File: src/rtl/alu_sequencer.sv
// Register-file owner and single-command ALU sequencer (fetch A, fetch B, execute, writeback).
// Optional build macro ALU_SEQ_BLANK_ONLY_EN: commands are accepted only while display_on is low.
module alu_sequencer #(
  parameter int OPT_W = 2,
  parameter int OP_W  = 4
) (
  input  logic             clk,
  input  logic             resetn,
  input  logic             cmd_valid,
  output logic             cmd_ready,
  input  logic [2:0]       cmd_dst,
  input  logic [2:0]       cmd_src1,
  input  logic [2:0]       cmd_src2,
  input  logic [OPT_W-1:0] cmd_optype,
  input  logic [OP_W-1:0]  cmd_op,
  input  logic             cmd_use_carry,
  output logic             done,
  output logic             flag_c,
  output logic             flag_z,
  output logic             flag_n,
  output logic [15:0]      alu_operand1,
  output logic [15:0]      alu_operand2,
  output logic             alu_carry_in,
  output logic [OPT_W-1:0] alu_optype,
  output logic [OP_W-1:0]  alu_op,
  input  logic [15:0]      alu_result,
  input  logic             alu_carry_out,
  input  logic             alu_zero,
  input  logic             alu_negative,
  input  logic             disp_req,
  input  logic [2:0]       disp_addr,
  output logic [15:0]      disp_data,
  input  logic             host_wr_en,
  output logic             host_wr_ready,
  input  logic [2:0]       host_wr_addr,
  input  logic [15:0]      host_wr_data,
  input  logic             display_on
);

  typedef enum logic [2:0] {
    S_IDLE    = 3'd0,
    S_FETCH_A = 3'd1,
    S_FETCH_B = 3'd2,
    S_EXEC    = 3'd3,
    S_WB      = 3'd4
  } state_t;

  state_t           r_state;
  state_t           w_next;
  logic [15:0]      r_regs [8];
  logic [2:0]       r_dst;
  logic [2:0]       r_src1;
  logic [2:0]       r_src2;
  logic [OPT_W-1:0] r_optype;
  logic [OP_W-1:0]  r_op;
  logic             r_use_carry;
  logic [15:0]      r_opa;
  logic [15:0]      r_opb;
  logic [15:0]      r_res;
  logic             r_res_c;
  logic             r_res_z;
  logic             r_res_n;
  logic             r_flag_c;
  logic             r_flag_z;
  logic             r_flag_n;
  logic             r_done;
  logic [15:0]      r_disp_data;
  logic             w_cmd_ready;
  logic             w_accept;
  logic             w_host_ready;
  logic             w_host_wr;

`ifdef ALU_SEQ_BLANK_ONLY_EN
  assign w_cmd_ready = (r_state == S_IDLE) && !display_on;
`else
  logic w_unused_display_on;
  assign w_unused_display_on = display_on;
  assign w_cmd_ready = (r_state == S_IDLE);
`endif

  assign w_accept     = cmd_valid && w_cmd_ready;
  assign w_host_ready = (r_state != S_WB);
  assign w_host_wr    = host_wr_en && w_host_ready;

  assign cmd_ready     = w_cmd_ready;
  assign host_wr_ready = w_host_ready;
  assign done          = r_done;
  assign flag_c        = r_flag_c;
  assign flag_z        = r_flag_z;
  assign flag_n        = r_flag_n;
  assign disp_data     = r_disp_data;
  assign alu_operand1  = r_opa;
  assign alu_operand2  = r_opb;
  assign alu_optype    = r_optype;
  assign alu_op        = r_op;
  assign alu_carry_in  = r_use_carry & r_flag_c;

  // Display reads own the read port, so both fetch states stall while disp_req is high.
  always_comb begin
    w_next = r_state;
    case (r_state)
      S_IDLE:    if (w_accept)  w_next = S_FETCH_A; else w_next = S_IDLE;
      S_FETCH_A: if (!disp_req) w_next = S_FETCH_B; else w_next = S_FETCH_A;
      S_FETCH_B: if (!disp_req) w_next = S_EXEC;    else w_next = S_FETCH_B;
      S_EXEC:    w_next = S_WB;
      S_WB:      w_next = S_IDLE;
      default:   w_next = S_IDLE;
    endcase
  end

  always_ff @(posedge clk or negedge resetn) begin
    if (!resetn) begin
      r_state <= S_IDLE;
      r_done  <= 1'b0;
    end else begin
      r_state <= w_next;
      r_done  <= (r_state == S_EXEC);
    end
  end

  always_ff @(posedge clk or negedge resetn) begin
    if (!resetn) begin
      r_dst       <= 3'd0;
      r_src1      <= 3'd0;
      r_src2      <= 3'd0;
      r_optype    <= '0;
      r_op        <= '0;
      r_use_carry <= 1'b0;
      r_opa       <= 16'h0000;
      r_opb       <= 16'h0000;
      r_res       <= 16'h0000;
      r_res_c     <= 1'b0;
      r_res_z     <= 1'b0;
      r_res_n     <= 1'b0;
      r_flag_c    <= 1'b0;
      r_flag_z    <= 1'b0;
      r_flag_n    <= 1'b0;
    end else begin
      if (w_accept) begin
        r_dst       <= cmd_dst;
        r_src1      <= cmd_src1;
        r_src2      <= cmd_src2;
        r_optype    <= cmd_optype;
        r_op        <= cmd_op;
        r_use_carry <= cmd_use_carry;
      end
      if (r_state == S_FETCH_A && !disp_req) r_opa <= r_regs[r_src1];
      if (r_state == S_FETCH_B && !disp_req) r_opb <= r_regs[r_src2];
      if (r_state == S_EXEC) begin
        r_res   <= alu_result;
        r_res_c <= alu_carry_out;
        r_res_z <= alu_zero;
        r_res_n <= alu_negative;
      end
      if (r_state == S_WB) begin
        r_flag_c <= r_res_c;
        r_flag_z <= r_res_z;
        r_flag_n <= r_res_n;
      end
    end
  end

  // Writeback outranks the host port; the host is held off by host_wr_ready during WB.
  always_ff @(posedge clk or negedge resetn) begin
    if (!resetn) begin
      for (int i = 0; i < 8; i++) r_regs[i] <= 16'h0000;
    end else if (r_state == S_WB) begin
      r_regs[r_dst] <= r_res;
    end else if (w_host_wr) begin
      r_regs[host_wr_addr] <= host_wr_data;
    end
  end

  always_ff @(posedge clk or negedge resetn) begin
    if (!resetn) begin
      r_disp_data <= 16'h0000;
    end else if (disp_req) begin
      r_disp_data <= r_regs[disp_addr];
    end
  end

endmodule
File: config.mk
export PLATFORM = ihp-sg13g2
export DESIGN_NAME = alu_sequencer
export DESIGN_NICKNAME = d
export VERILOG_FILES = /design/src/rtl/alu_sequencer.sv
export SDC_FILE = /design/constraint.sdc
export NUM_CORES = 1
export LEC_CHECK = 0
export ABC_AREA = 1
export BUFFER_PORTS_ARGS = -buffer_cell sg13g2_buf_2
export CORE_UTILIZATION = 45
export CTS_BUF_LIST = sg13g2_buf_4 sg13g2_buf_8
export CTS_CLUSTER_SIZE = 6
export DETAILED_ROUTE_END_ITERATION = 12
export HOLD_SLACK_MARGIN = 0.02
export PLACE_DENSITY = 0.72
export SLEW_MARGIN = 20
export SYNTH_ARGS = -nofsm -noshare
export SYNTH_HDL_FRONTEND = slang
export SYNTH_SLANG_ARGS = --single-unit
File: constraint.sdc
create_clock -name clk -period 1.6 [get_ports clk]
set_input_delay 0.24 -clock clk [delete_from_list [all_inputs] [get_ports clk]]
set_output_delay 0.24 -clock clk [all_outputs]
set_load 0.02 [all_outputs]
File: ihp-sg13g2_excerpts/config.mk
# From ihp-sg13g2/config.mk (excerpt)
# The design's config.mk overrides what is set with ?=.
export DONT_USE_CELLS += \
sg13g2_lgcp_1 \
sg13g2_sighold \
sg13g2_slgcp_1 \
sg13g2_dfrbp_2
export CORE_MARGIN ?= 17.5
export PLACE_DENSITY ?= 0.65
export MIN_ROUTING_LAYER    ?= Metal2
export MAX_ROUTING_LAYER    ?= Metal5
File: ihp-sg13g2_excerpts/tech.lef
# From ihp-sg13g2/lef/sg13g2_tech.lef (excerpt)
LAYER Metal1
  TYPE ROUTING ;
  DIRECTION HORIZONTAL ;
  PITCH 0.42 ;
  WIDTH 0.16 ;
END Metal1
LAYER Metal2
  TYPE ROUTING ;
  DIRECTION VERTICAL ;
  PITCH 0.48 ;
  WIDTH 0.20 ;
END Metal2
LAYER Metal3
  TYPE ROUTING ;
  DIRECTION HORIZONTAL ;
  PITCH 0.42 ;
  WIDTH 0.20 ;
END Metal3
LAYER Metal4
  TYPE ROUTING ;
  DIRECTION VERTICAL ;
  PITCH 0.48 ;
  WIDTH 0.20 ;
END Metal4
LAYER Metal5
  TYPE ROUTING ;
  DIRECTION HORIZONTAL ;
  PITCH 0.42 ;
  WIDTH 0.20 ;
END Metal5
# From ihp-sg13g2/lef/sg13g2_stdcell.lef (excerpt)
SITE CoreSite
  CLASS CORE ;
  SIZE 0.48 BY 3.78 ;
END CoreSite
File: ihp-sg13g2_excerpts/setRC.tcl
# From ihp-sg13g2/setRC.tcl (excerpt)
# Resistance in kohm and capacitance in pF, per um of wire. Final timing uses extracted values instead.
set_layer_rc -layer Metal2 -resistance 2.53519E-03 -capacitance 1.69121E-04
set_layer_rc -layer Metal3 -resistance 1.54329E-03 -capacitance 1.82832E-04
set_layer_rc -layer Metal4 -resistance 6.31424E-04 -capacitance 1.66454E-04
set_layer_rc -layer Metal5 -resistance 6.84051E-04 -capacitance 8.57431E-05
set_wire_rc -signal -resistance 2.07259E-03 -capacitance 1.73072E-04
set_wire_rc -clock -resistance 2.48603E-03 -capacitance 1.44812E-04
File: ihp-sg13g2_excerpts/cells.lib
/* Parts of the Liberty data used for synthesis and timing (excerpt, values as in the source). It
   holds, for a selection of cell families, the type with the most instances after synthesis of the
   first run. It also covers part of the worst setup path after synthesis of the first run. Some of
   that path's arcs have their delay table, in full. The other tables are samples, cut to their
   first index points. Other cells, attributes and tables are omitted. */
/* ihp-sg13g2/lib/sg13g2_stdcell_typ_1p20V_25C.lib */
library (sg13g2_stdcell_typ_1p20V_25C) {
  delay_model : table_lookup;
  capacitive_load_unit (1,pf);
  leakage_power_unit : "1pW";
  time_unit : "1ns";
  voltage_unit : "1V";
  nom_temperature : 25;
  nom_voltage : 1.2;
  operating_conditions (sg13g2_stdcell_typ_1p20V_25C) {
    process : 1;
    temperature : 25;
    voltage : 1.2;
  }
  lu_table_template (TIMING_DELAY_7x7ds1) {
    variable_1 : input_net_transition;
    variable_2 : total_output_net_capacitance;
  }
  power_lut_template (passive_POWER_7x1ds1) {
    variable_1 : input_transition_time;
  }
  cell (sg13g2_buf_8) {
    area : 23.5872;
    pin (X) {
      direction : "output";
      function : "A";
      max_capacitance : 2.4;
      timing () {
        related_pin : "A";
        timing_sense : positive_unate;
        timing_type : combinational;
        cell_fall (TIMING_DELAY_7x7ds1) {
          index_1 ("0.0186, 0.0966, 0.174, 0.3294, 0.6408, 1.263, 2.5074");
          index_2 ("0.001, 0.1872, 0.312, 0.5184, 0.864, 1.44, 2.4");
          values ( \
            "0.0630408, 0.128584, 0.164302, 0.222447, 0.319423, 0.480942, 0.749679", \
            "0.100198, 0.166951, 0.202729, 0.260967, 0.357986, 0.519298, 0.787991", \
            "0.124937, 0.193854, 0.229647, 0.287936, 0.384826, 0.546217, 0.814808", \
            "0.160674, 0.234479, 0.270332, 0.328381, 0.425315, 0.58644, 0.855168", \
            "0.209615, 0.292884, 0.329405, 0.386781, 0.483137, 0.643491, 0.912004", \
            "0.270826, 0.368124, 0.405768, 0.465241, 0.5607, 0.720198, 0.98756", \
            "0.347584, 0.465706, 0.509064, 0.569767, 0.666411, 0.82741, 1.09411" \
          );
        }
      }
    }
    pin (A) {
      direction : "input";
      capacitance : 0.00856578;
    }
  }
  cell (sg13g2_dfrbpq_1) {
    area : 48.9888;
    cell_leakage_power : 510.516;
    pin (Q) {
      direction : "output";
      function : "IQ";
      max_capacitance : 0.3;
    }
    pin (CLK) {
      direction : "input";
      capacitance : 0.00276968;
      internal_power () {
        rise_power (passive_POWER_7x1ds1) {
          index_1 ("0.0186, 0.0966, 0.174");
          values ( \
            "0.0110468, 0.0106605, 0.0106869" \
          );
        }
      }
    }
    pin (D) {
      direction : "input";
      capacitance : 0.00141962;
    }
    pin (RESET_B) {
      direction : "input";
      capacitance : 0.00508666;
    }
    ff (IQ,IQN) {
      clear : "RESET_B'";
      clocked_on : "CLK";
      next_state : "D";
    }
  }
  cell (sg13g2_inv_1) {
    area : 5.4432;
    cell_leakage_power : 63.0032;
    pin (Y) {
      direction : "output";
      function : "!(A)";
      max_capacitance : 0.3;
    }
    pin (A) {
      direction : "input";
      capacitance : 0.00286745;
    }
  }
  cell (sg13g2_inv_8) {
    area : 18.144;
    pin (Y) {
      direction : "output";
      function : "!(A)";
      max_capacitance : 2.4;
      timing () {
        related_pin : "A";
        timing_sense : negative_unate;
        timing_type : combinational;
        cell_fall (TIMING_DELAY_7x7ds1) {
          index_1 ("0.0186, 0.0966, 0.174, 0.3294, 0.6408, 1.263, 2.5074");
          index_2 ("0.001, 0.1872, 0.312, 0.5184, 0.864, 1.44, 2.4");
          values ( \
            "0.0159371, 0.0723144, 0.107146, 0.164706, 0.26106, 0.421597, 0.689141", \
            "0.0310848, 0.117886, 0.155919, 0.214725, 0.311194, 0.471667, 0.73927", \
            "0.0387197, 0.151832, 0.196554, 0.260868, 0.359994, 0.520693, 0.788143", \
            "0.0482215, 0.202612, 0.260273, 0.338249, 0.449549, 0.617043, 0.885419", \
            "0.0610033, 0.277622, 0.355669, 0.458757, 0.597622, 0.791836, 1.07819", \
            "0.0778976, 0.381385, 0.493128, 0.634615, 0.822966, 1.07065, 1.41234", \
            "0.0993741, 0.516814, 0.678424, 0.88408, 1.14375, 1.48657, 1.93235" \
          );
        }
      }
    }
    pin (A) {
      direction : "input";
      capacitance : 0.0224507;
    }
  }
  cell (sg13g2_nand2_1) {
    area : 7.2576;
    cell_leakage_power : 81.2456;
    pin (Y) {
      direction : "output";
      function : "!(A*B)";
      max_capacitance : 0.3;
    }
    pin (A) {
      direction : "input";
      capacitance : 0.00288593;
    }
    pin (B) {
      direction : "input";
      capacitance : 0.00297812;
    }
  }
  cell (sg13g2_nand2_2) {
    area : 10.8864;
    pin (Y) {
      direction : "output";
      function : "!(A*B)";
      max_capacitance : 0.6;
      timing () {
        related_pin : "A";
        timing_sense : negative_unate;
        timing_type : combinational;
        cell_rise (TIMING_DELAY_7x7ds1) {
          index_1 ("0.0186, 0.0966, 0.174, 0.3294, 0.6408, 1.263, 2.5074");
          index_2 ("0.001, 0.0468, 0.078, 0.1296, 0.216, 0.36, 0.6");
          values ( \
            "0.0204448, 0.0866931, 0.130066, 0.201709, 0.321519, 0.521535, 0.854174", \
            "0.0389719, 0.129352, 0.17423, 0.246253, 0.366263, 0.566894, 0.898911", \
            "0.0479238, 0.162963, 0.213153, 0.287989, 0.408361, 0.608127, 0.94122", \
            "0.0586559, 0.215349, 0.278572, 0.365618, 0.493871, 0.696396, 1.0294", \
            "0.0700427, 0.290943, 0.376267, 0.490198, 0.644725, 0.866484, 1.20814", \
            "0.0791267, 0.387389, 0.510154, 0.665455, 0.870482, 1.14542, 1.53377", \
            "0.0791996, 0.503868, 0.678895, 0.90381, 1.19155, 1.56492, 2.05927" \
          );
        }
      }
    }
    pin (A) {
      direction : "input";
      capacitance : 0.00559162;
    }
    pin (B) {
      direction : "input";
      capacitance : 0.00571313;
    }
  }
}
After elaboration in Yosys (flattened, before gate mapping)
Cells that the tools add are included.
{"block": "word_totals", "regBits": 218, "wordCells": 74, "out_inout_bits": 61}
{"block": "op_classes", "n_reduce_logical": 9, "bitwise": 6, "n_lt_le_gt_ge": 7, "mux": 21, "n_eq_ne": 5}
{"op": "$bwmux W128", "count": 2}
{"op": "$mux W128", "count": 2}
{"op": "$bmux W16 S3", "count": 3}
{"op": "$mux W16", "count": 8}
{"op": "$demux W16 S3", "count": 2}
{"op": "$ge A4 B4 Y1 const B", "count": 5}
{"op": "$not A3 Y4", "count": 5}
{"op": "$pmux W3 S4", "count": 1}
{"op": "$lt A4 B1 Y1 const B", "count": 2}
{"op": "$eq A3 B2 Y1 const B", "count": 2}
{"op": "$logic_and A1 B1 Y1", "count": 6}
{"op": "$eq A3 B1 Y1 const B", "count": 1}
{"op": "$eq A3 B3 Y1 const B", "count": 1}
{"op": "$logic_not A3 Y1", "count": 1}
{"op": "$ne A3 B3 Y1 const B", "count": 1}
{"op": "$mux W1", "count": 2}
{"op": "$mux W2", "count": 1}
{"op": "$reduce_bool A2 Y1", "count": 1}
{"op": "$and A1 B1 Y1", "count": 1}
{"op": "$logic_not A1 Y1", "count": 1}

Depth between registers and ports, before layout
Gate-level depths: netlist of the first run.
{"block": "depth", "word_depth": 8, "mapped_depth": 12, "mapped_depth_nobuf": 7}

Worst setup path after synthesis of the first run
Ideal clock, no wire load.
{"block": "synth_path", "path_kind": "reg-to-reg", "startpoint": "reg done (netlist name)", "endpoint": "reg r_regs[69] (netlist bit)", "path_slack_ps": 393, "arrival_time_ps": 1089, "stages_incl_launch_ff": 13, "n_path_buf": 5, "setup_time_ps": 118, "cell_sequence": "dfrbpq_1 > buf_16 > inv_8 > nor3_2 > buf_8 > buf_16 > nand3_1 > nand2_2 > nand2_2 > buf_8 > buf_16 > nand2_2 > nand2_2"}
{"item": "to (signal, indexed assignment)", "line": "168", "text": "r_regs[r_dst] <= r_res;"}
{"item": "to (signal, indexed assignment)", "line": "170", "text": "r_regs[host_wr_addr] <= host_wr_data;"}
{"item": "to (decl)", "line": "50", "text": "logic [15:0] r_regs [8];"}

Cells and area after synthesis of the first run, for the excerpt's cell types
{"cell_type": "nand2_1", "count": 952, "area_um2": 6909.2}
{"cell_type": "nand2_2", "count": 249, "area_um2": 2710.7}
{"cell_type": "dfrbpq_1", "count": 217, "area_um2": 10630.6}
{"cell_type": "inv_1", "count": 165, "area_um2": 898.1}
{"cell_type": "buf_8", "count": 47, "area_um2": 1108.6}
{"cell_type": "inv_8", "count": 1, "area_um2": 18.1}
{"cell_type": "other types (17)", "count": 739, "area_um2": 7295.7}
{"cell_type": "all cells", "count": 2370, "area_um2": 29571.1}

Cell delays on the worst setup path before layout of the first run
Ideal clock, no wire load.
{"block": "synth_launch", "path_kind": "reg-to-reg", "launch_clock_arrival_ns": 0.0000}
{"cell_type": "dfrbpq_1", "arc": "CLK->Q", "edges": "rise->rise", "input_transition_ns": 0.0000, "load_pF": 0.0373, "arc_delay_ns": 0.2511, "out_arrival_ns": 0.2511}
{"cell_type": "buf_16", "arc": "A->X", "edges": "rise->rise", "input_transition_ns": 0.1589, "load_pF": 0.0437, "arc_delay_ns": 0.1221, "out_arrival_ns": 0.3732}
{"cell_type": "inv_8", "arc": "A->Y", "edges": "rise->fall", "input_transition_ns": 0.0313, "load_pF": 0.0082, "arc_delay_ns": 0.0208, "out_arrival_ns": 0.3940}
{"cell_type": "nor3_2", "arc": "C->Y", "edges": "fall->rise", "input_transition_ns": 0.0119, "load_pF": 0.0087, "arc_delay_ns": 0.0791, "out_arrival_ns": 0.4731}
{"cell_type": "buf_8", "arc": "A->X", "edges": "rise->rise", "input_transition_ns": 0.0924, "load_pF": 0.0291, "arc_delay_ns": 0.1028, "out_arrival_ns": 0.5759}
{"cell_type": "buf_16", "arc": "A->X", "edges": "rise->rise", "input_transition_ns": 0.0312, "load_pF": 0.0410, "arc_delay_ns": 0.0700, "out_arrival_ns": 0.6458}
{"cell_type": "nand3_1", "arc": "A->Y", "edges": "rise->fall", "input_transition_ns": 0.0247, "load_pF": 0.0114, "arc_delay_ns": 0.1094, "out_arrival_ns": 0.7553}
{"cell_type": "nand2_2", "arc": "A->Y", "edges": "fall->rise", "input_transition_ns": 0.1179, "load_pF": 0.0057, "arc_delay_ns": 0.0514, "out_arrival_ns": 0.8066}
{"cell_type": "nand2_2", "arc": "A->Y", "edges": "rise->fall", "input_transition_ns": 0.0406, "load_pF": 0.0084, "arc_delay_ns": 0.0509, "out_arrival_ns": 0.8575}
{"cell_type": "buf_8", "arc": "A->X", "edges": "fall->fall", "input_transition_ns": 0.0412, "load_pF": 0.0338, "arc_delay_ns": 0.0854, "out_arrival_ns": 0.9430}
{"cell_type": "buf_16", "arc": "A->X", "edges": "fall->fall", "input_transition_ns": 0.0289, "load_pF": 0.0550, "arc_delay_ns": 0.0776, "out_arrival_ns": 1.0206}
{"cell_type": "nand2_2", "arc": "A->Y", "edges": "fall->rise", "input_transition_ns": 0.0265, "load_pF": 0.0060, "arc_delay_ns": 0.0298, "out_arrival_ns": 1.0503}
{"cell_type": "nand2_2", "arc": "B->Y", "edges": "rise->fall", "input_transition_ns": 0.0321, "load_pF": 0.0014, "arc_delay_ns": 0.0386, "out_arrival_ns": 1.0890}
{"block": "synth_path_end", "arrival_time_ns": 1.0890, "required_time_ns": 1.4823, "path_slack_ns": 0.3934}

==> results of run 1 <==
## state kept, by name (all words and copies together), names as in the netlist
name          count
r_regs          128
alu_operand1     16
alu_operand2     16
disp_data        16
r_res            16
alu_op            4
r_dst             3
r_src1            3
r_src2            3
alu_optype        2
r_state           2
done              1
flag_c            1
flag_n            1
flag_z            1
r_res_c           1
r_res_n           1
r_res_z           1
r_use_carry       1
## metrics by stage
stage               util, %  instances
detailed placement     46.0       2561
CTS                    47.8       2612
floorplan                 -       2370
global route           47.9       2620
global placement       46.0       2561
finish                 47.9       2620
## placed cells by master, fill, tap and decap left out, drive strengths merged
cell	n
dfrbpq	217
buf	447
nor2	133
nor3	25
nand2	1201
inv	180
mux2	8
nor2b	54
a21oi	34
o21ai	19
nand3	302
## cell families (layout without fill, tap and decap cells)
| kind of cell | after synthesis | after routing | synth area share [%] |
|---|---|---|---|
| mux | 8 | 8 | 0.491 |
| buf+inv | 377 | 627 | 14.2 |
| simple gates | 1715 | 1715 | 47.7 |
| flops | 217 | 217 | 35.9 |
| compound gates | 53 | 53 | 1.74 |
## worst reg2reg max path: stages (launching register included)
cell and delay [ns]:
dfrbpq_1 0.24, buf_1 0.23, nand2_2 0.19, buf_1 0.13
nand2_1 0.08, nand2_2 0.07, nand2_2 0.08, buf_1 0.24
nand2_2 0.10, nand2_2 0.05
## how the worst max path moves through the flow
| stage | from | to | slack, ns | cells past startpoint |
|---|---|---|---|---|
| global placement | r_state[1] | r_regs[105] | 0.11 | 7 |
| CTS | r_state[1] | r_regs[92] | 0.04 | 8 |
| detailed placement | r_state[1] | r_regs[87] | 0.07 | 8 |
| finish | done | r_regs[92] | 0.08 | 9 |
| global route | r_state[1] | r_regs[104] | -0.02 | 8 |
| floorplan | done | r_regs[69] | 0.39 | 12 |
## cell type report
type / instances / area (µm²)
Fill cell: 4038 / 33700
Multi-Input combinational cell: 1776 / 14800
Sequential cell: 217 / 10600
Timing Repair Buffer: 398 / 3460
Clock buffer: 49 / 1160
Inverter: 178 / 1020
Clock inverter: 2 / 16.3
## report_power, final
group | internal, mW | switching [mW]
logic | 2.70 | 4.41
clock network | 2.26 | 1.57
registers | 9.52 | 1.10
## repair_timing
action	4_1_cts	5_1_grt
setup buffers	0	8
gates resized for setup	0	3
hold endpoints to repair	0	0
setup endpoints to repair	0	65
## layer usage
metal / vias up / global-route usage [%] / wire length (µm)
Metal1: 7907 / - / -
Metal2: 6893 / 23.3 / 31200
Metal3: 657 / 18.6 / 34000
Metal4: 9 / 0.272 / 3990
Metal5: - / 0 / 81
==> impl_metrics.tcl, run 1 <==
set metrics [dict create \
    antennaDiodeCount 0 \
    avgSynthCellArea_um2 12.5 \
    port_buffers 122 \
    cp-start-kind "register" \
    netlist_area_um2 29600 \
    gp_congestion 0.537 \
    wl_per_cell_um 26.4 \
    synth_ff_type "dfrbpq_1" \
    yosysSeqAreaShare_pct 35.9 \
    arrival_ns 1.69 \
    hold_path.class "input pin to register" \
    cts_max_level 3 \
    endpoint_kind "register" \
    std_cell_rows 67 \
    cts_buffers 46 \
    critPathTopFamily "buffers and inverters" \
    max_freq_ghz 0.659 \
    max_cap_violations 0 \
    overflow 0 \
    syn_inst 2370 \
    ys_ff_latch 217 \
    yosysWarnings 1 \
    power_density_nw_per_um2 694 \
    drive_gt1_share_pct 19.2 \
    yosysTopAreaCell "dfrbpq_1" \
    dp_slack_ns 0.0669 \
    num_io_pins 124 \
    fin_nets 2680 \
    cts_root_buf "buf_8" \
    dieArea_um2 84900 \
    design_area_um2 31000 \
    timing.final.ws_setup_ns 0.0824 \
    grt_util_all_layers_pct 10.4 \
    r2r_start "done" \
    yosys.area.top_type_share_pct 35.9 \
    worstPathMaxFanout 8 \
    synth.net_count 2433 \
    setup_tns_ns 0 \
    clk_pin_slew_ns 0.03 \
    ys_top_cells_by_area "dfrbpq_1, nand2_1, nand3_1" \
    antenna_found_initial 0 \
    grt_max_degree 9 \
    hold_buffers 0 \
    dpl-instance-area_um2 29800 \
    report.final.setup_viol 0 \
    required_ns 1.77 \
    routed_wl_mm 69.2 \
    clockBufferDepth 3 \
    relSlewSlack_pct 85.4 \
    grt_pass1_wl_mm 105 \
    power.total_mw 21.6 \
    reg2reg_to "r_regs[92]" \
    skew_ns 0.0110 \
    ir_drop_mv 25.8 \
    crit_chain "buf_1 > nand2_2 > buf_1 > nand2_1 > nand2_2 > nand2_2 > buf_1 > nand2_2 > nand2_2" \
    dp_hpwl_mm 56.9 \
    r2r_cells 9 \
    synth_cell_type_count 23 \
    max_stage_delay_ns 0.24 \
    worst_slew_pin_slew_ns 0.366 \
    drv_fanout 0 \
    dr_total_vias 15466 \
    fin_crit_ns 1.52 \
    cp_slowest_cell "dfrbpq_1" \
    ant_nets 0 \
    post-route-period-util_pct 94.8 \
    die_height_um 291 \
    whs_ns 0.127 \
    fp.coreArea_um2 64800 \
    initial_utilization_pct 45.6 \
    finalHoldViolCount 0 \
    taps 0 \
    die_w_um 291 \
    drtIter0Drc 985 \
    crit_top_cell "nand2_2" \
    cts_tree "built" \
    path_class "register to register" \
    first_pass_iters 5 \
    outcome "complete, no violations" \
    cp.buffers_inverters 3 \
    holdPathEnd "r_res[5]" \
    drcViolationCount 0 \
    yosys-top-cells-count "nand2_1, nand3_1, nand2_2" \
    clock_sinks 217 \
    synth.most_common_cell "nand2_1" \
    drv_slew 0 \
    hold_start "alu_result[5]" \
    grt_pass1_vias 15283 \
    hold_path_depth 3 \
    leakage_nw 2240 \
    viasPerCell 5.90 \
    clock_latency_ns 0.29 \
    areaGrowthSynthToFinish_pct 4.99 \
    r2r_setup_slack_ns 0.08 \
]
(Power assumes the default switching activity.)
==> run 2: changes to the inputs <==
==> constraint.sdc (replaced) <==
create_clock -name clk -period 1.6 [get_ports clk]
set_input_delay 0.08 -clock clk [delete_from_list [all_inputs] [get_ports clk]]
set_output_delay 0.08 -clock clk [all_outputs]
set_load 0.02 [all_outputs]
==> run 2 against run 1 <==
Compared with the run above: critical path depth stayed put; global-route usage hardly changed; non-clock buffer count is 32 higher; setup slack better by 0.042 ns; first-iteration DRC count is 2.8% lower; total power is 0.35% lower; routed wire length is 1.4% lower; critical endpoint is now r_regs[122].
==> impl_metrics.tcl, run 2 (synthesis results as in run 1) <==
set metrics [dict create \
    outcome "complete, no violations" \
    cts_root_buf "buf_8" \
    startpoint "r_state[1]" \
    drv_fanout 0 \
    cts_tree "built" \
    required_ns 1.76 \
    max_cap_violations 0 \
    clock_sinks 217 \
    critPathTopFamily "simple AND/OR/NAND/NOR gates" \
    grt_pass1_wl_mm 104 \
    power_density_nw_per_um2 680 \
    num_io_pins 124 \
    clk_pin_slew_ns 0.03 \
    antenna_found_initial 0 \
    final-instance-count-excl-fill 2652 \
    hold_path.class "input pin to register" \
    setup_tns_ns 0 \
    std_cell_rows 67 \
    grt_pass1_vias 15517 \
    antennaDiodeCount 0 \
    max_stage_delay_ns 0.31 \
    power.total_mw 21.5 \
    fin_crit_ns 1.48 \
    ant_nets 0 \
    seq_area_um2 10600 \
    whs_ns 0.0847 \
    worst_slew_pin_slew_ns 0.378 \
    r2r_start "r_state[1]" \
    crit_chain "nor3_2 > buf_8 > buf_2 > buf_1 > nor2_1 > nand2_1 > nand2_1 > nand2_2 > nand2_2" \
    r2r_setup_slack_ns 0.12 \
    overflow 0 \
    initial_utilization_pct 45.6 \
    path_class "register to register" \
    rsz0062_at_grt "true" \
    viasPerCell 5.83 \
    dp_hpwl_mm 56.5 \
    multiInputGateArea_um2 14800 \
    first_pass_iters 5 \
    ir_drop_mv 30.9 \
    num-fill-cells 3981 \
    design_area_um2 31600 \
    mostFrequentLayoutCells "nand2_1, nand3_1, nand2_2, buf_1, dfrbpq_1" \
    max_freq_ghz 0.678 \
    taps 0 \
    dpl-instance-area_um2 29800 \
    routed_wl_mm 68.2 \
    cp_slowest_cell "nor2_1" \
    drv_slew 0 \
    cp-start-kind "register" \
    largest_reg_flops 128 \
    die_w_um 291 \
    final_common_cell "nand2_1" \
    gp_congestion 0.533 \
    hold_start "disp_req" \
    grt_util_all_layers_pct 10.4 \
    dp_cells 2565 \
    dieArea_um2 84900 \
    port_buffers 122 \
    worstPathMaxFanout 8 \
    wl_per_cell_um 25.7 \
    report.final.setup_viol 0 \
    clockBufferDepth 3 \
    relSlewSlack_pct 84.9 \
    arrival_ns 1.64 \
    leakage_nw 2230 \
    finalHoldViolCount 0 \
    clock_latency_ns 0.29 \
    cp.buffers_inverters 3 \
    fp.coreArea_um2 64800 \
    post-route-period-util_pct 92.2 \
    drcViolationCount 0 \
    skew_ns 0.0127 \
    regMostFlops "r_regs" \
    areaGrowthSynthToFinish_pct 6.77 \
    drive_gt1_share_pct 19.1 \
    drtIter0Drc 957 \
    dr_total_vias 15467 \
    cts_buffers 46 \
    die_height_um 291 \
    endpoint_kind "register" \
    cts_max_level 3 \
    grt_max_degree 9 \
    fin_nets 2712 \
]
## run 2: area by class of cell
| class | count | share of cell area [%] |
|---|---|---|
| clock buffer | 49 | 3.66 |
| inverter | 178 | 3.22 |
| sequential | 217 | 33.7 |
| clock inverter | 2 | 0.0517 |
| multi-input combinational | 1776 | 46.8 |
| timing repair buffer | 430 | 12.6 |
## run 2: final timing paths
check                               endpoint  cells after the start
max in group asynchronous         r_regs[91]                      3
worst min-delay path            disp_data[0]                      4
min in group asynchronous         r_state[1]                      2
worst max register to register   r_regs[122]                      9
worst max-delay path             r_regs[122]                      9
worst min register to register   r_regs[104]                      2
## run 2: where the power goes
part,internal [mW],switching (mW)
combinational,2.72,4.38
sequential,9.52,1.09
clock,2.26,1.51
total,14.5,6.98
## run 2: per-layer routing
metal,track usage [%],vias up,wire length (µm)
Metal3,18.5,615,33800
Metal2,23.3,6881,30800
Metal5,0,-,84
Metal1,-,7957,-
Metal4,0.121,14,3560
## run 2: stage by stage
step	setup slack (ns)	utilization, %
2_1_floorplan	0.393	-
3_5_place_dp	-0.0201	46.0
3_3_place_gp	-0.00203	46.0
4_1_cts	0.0825	48.7
6_report	0.124	48.7
5_1_grt	-0.0114	48.7
## run 2: worst min-delay path, cell delays in order
cell and delay [ns]:
buf_2 0.11, inv_2 0.06, nand2_1 0.04, nand2_1 0.04
## run 2: what timing repair did
| item | CTS | global route |
|---|---|---|
| hold buffers | 36 | 0 |
| endpoints found under the setup margin | 2 | 4 |
| pin swaps | 0 | 0 |
| endpoints found under the hold margin | 35 | 0 |
| gates resized for setup | 1 | 2 |
| setup buffers | 0 | 0 |
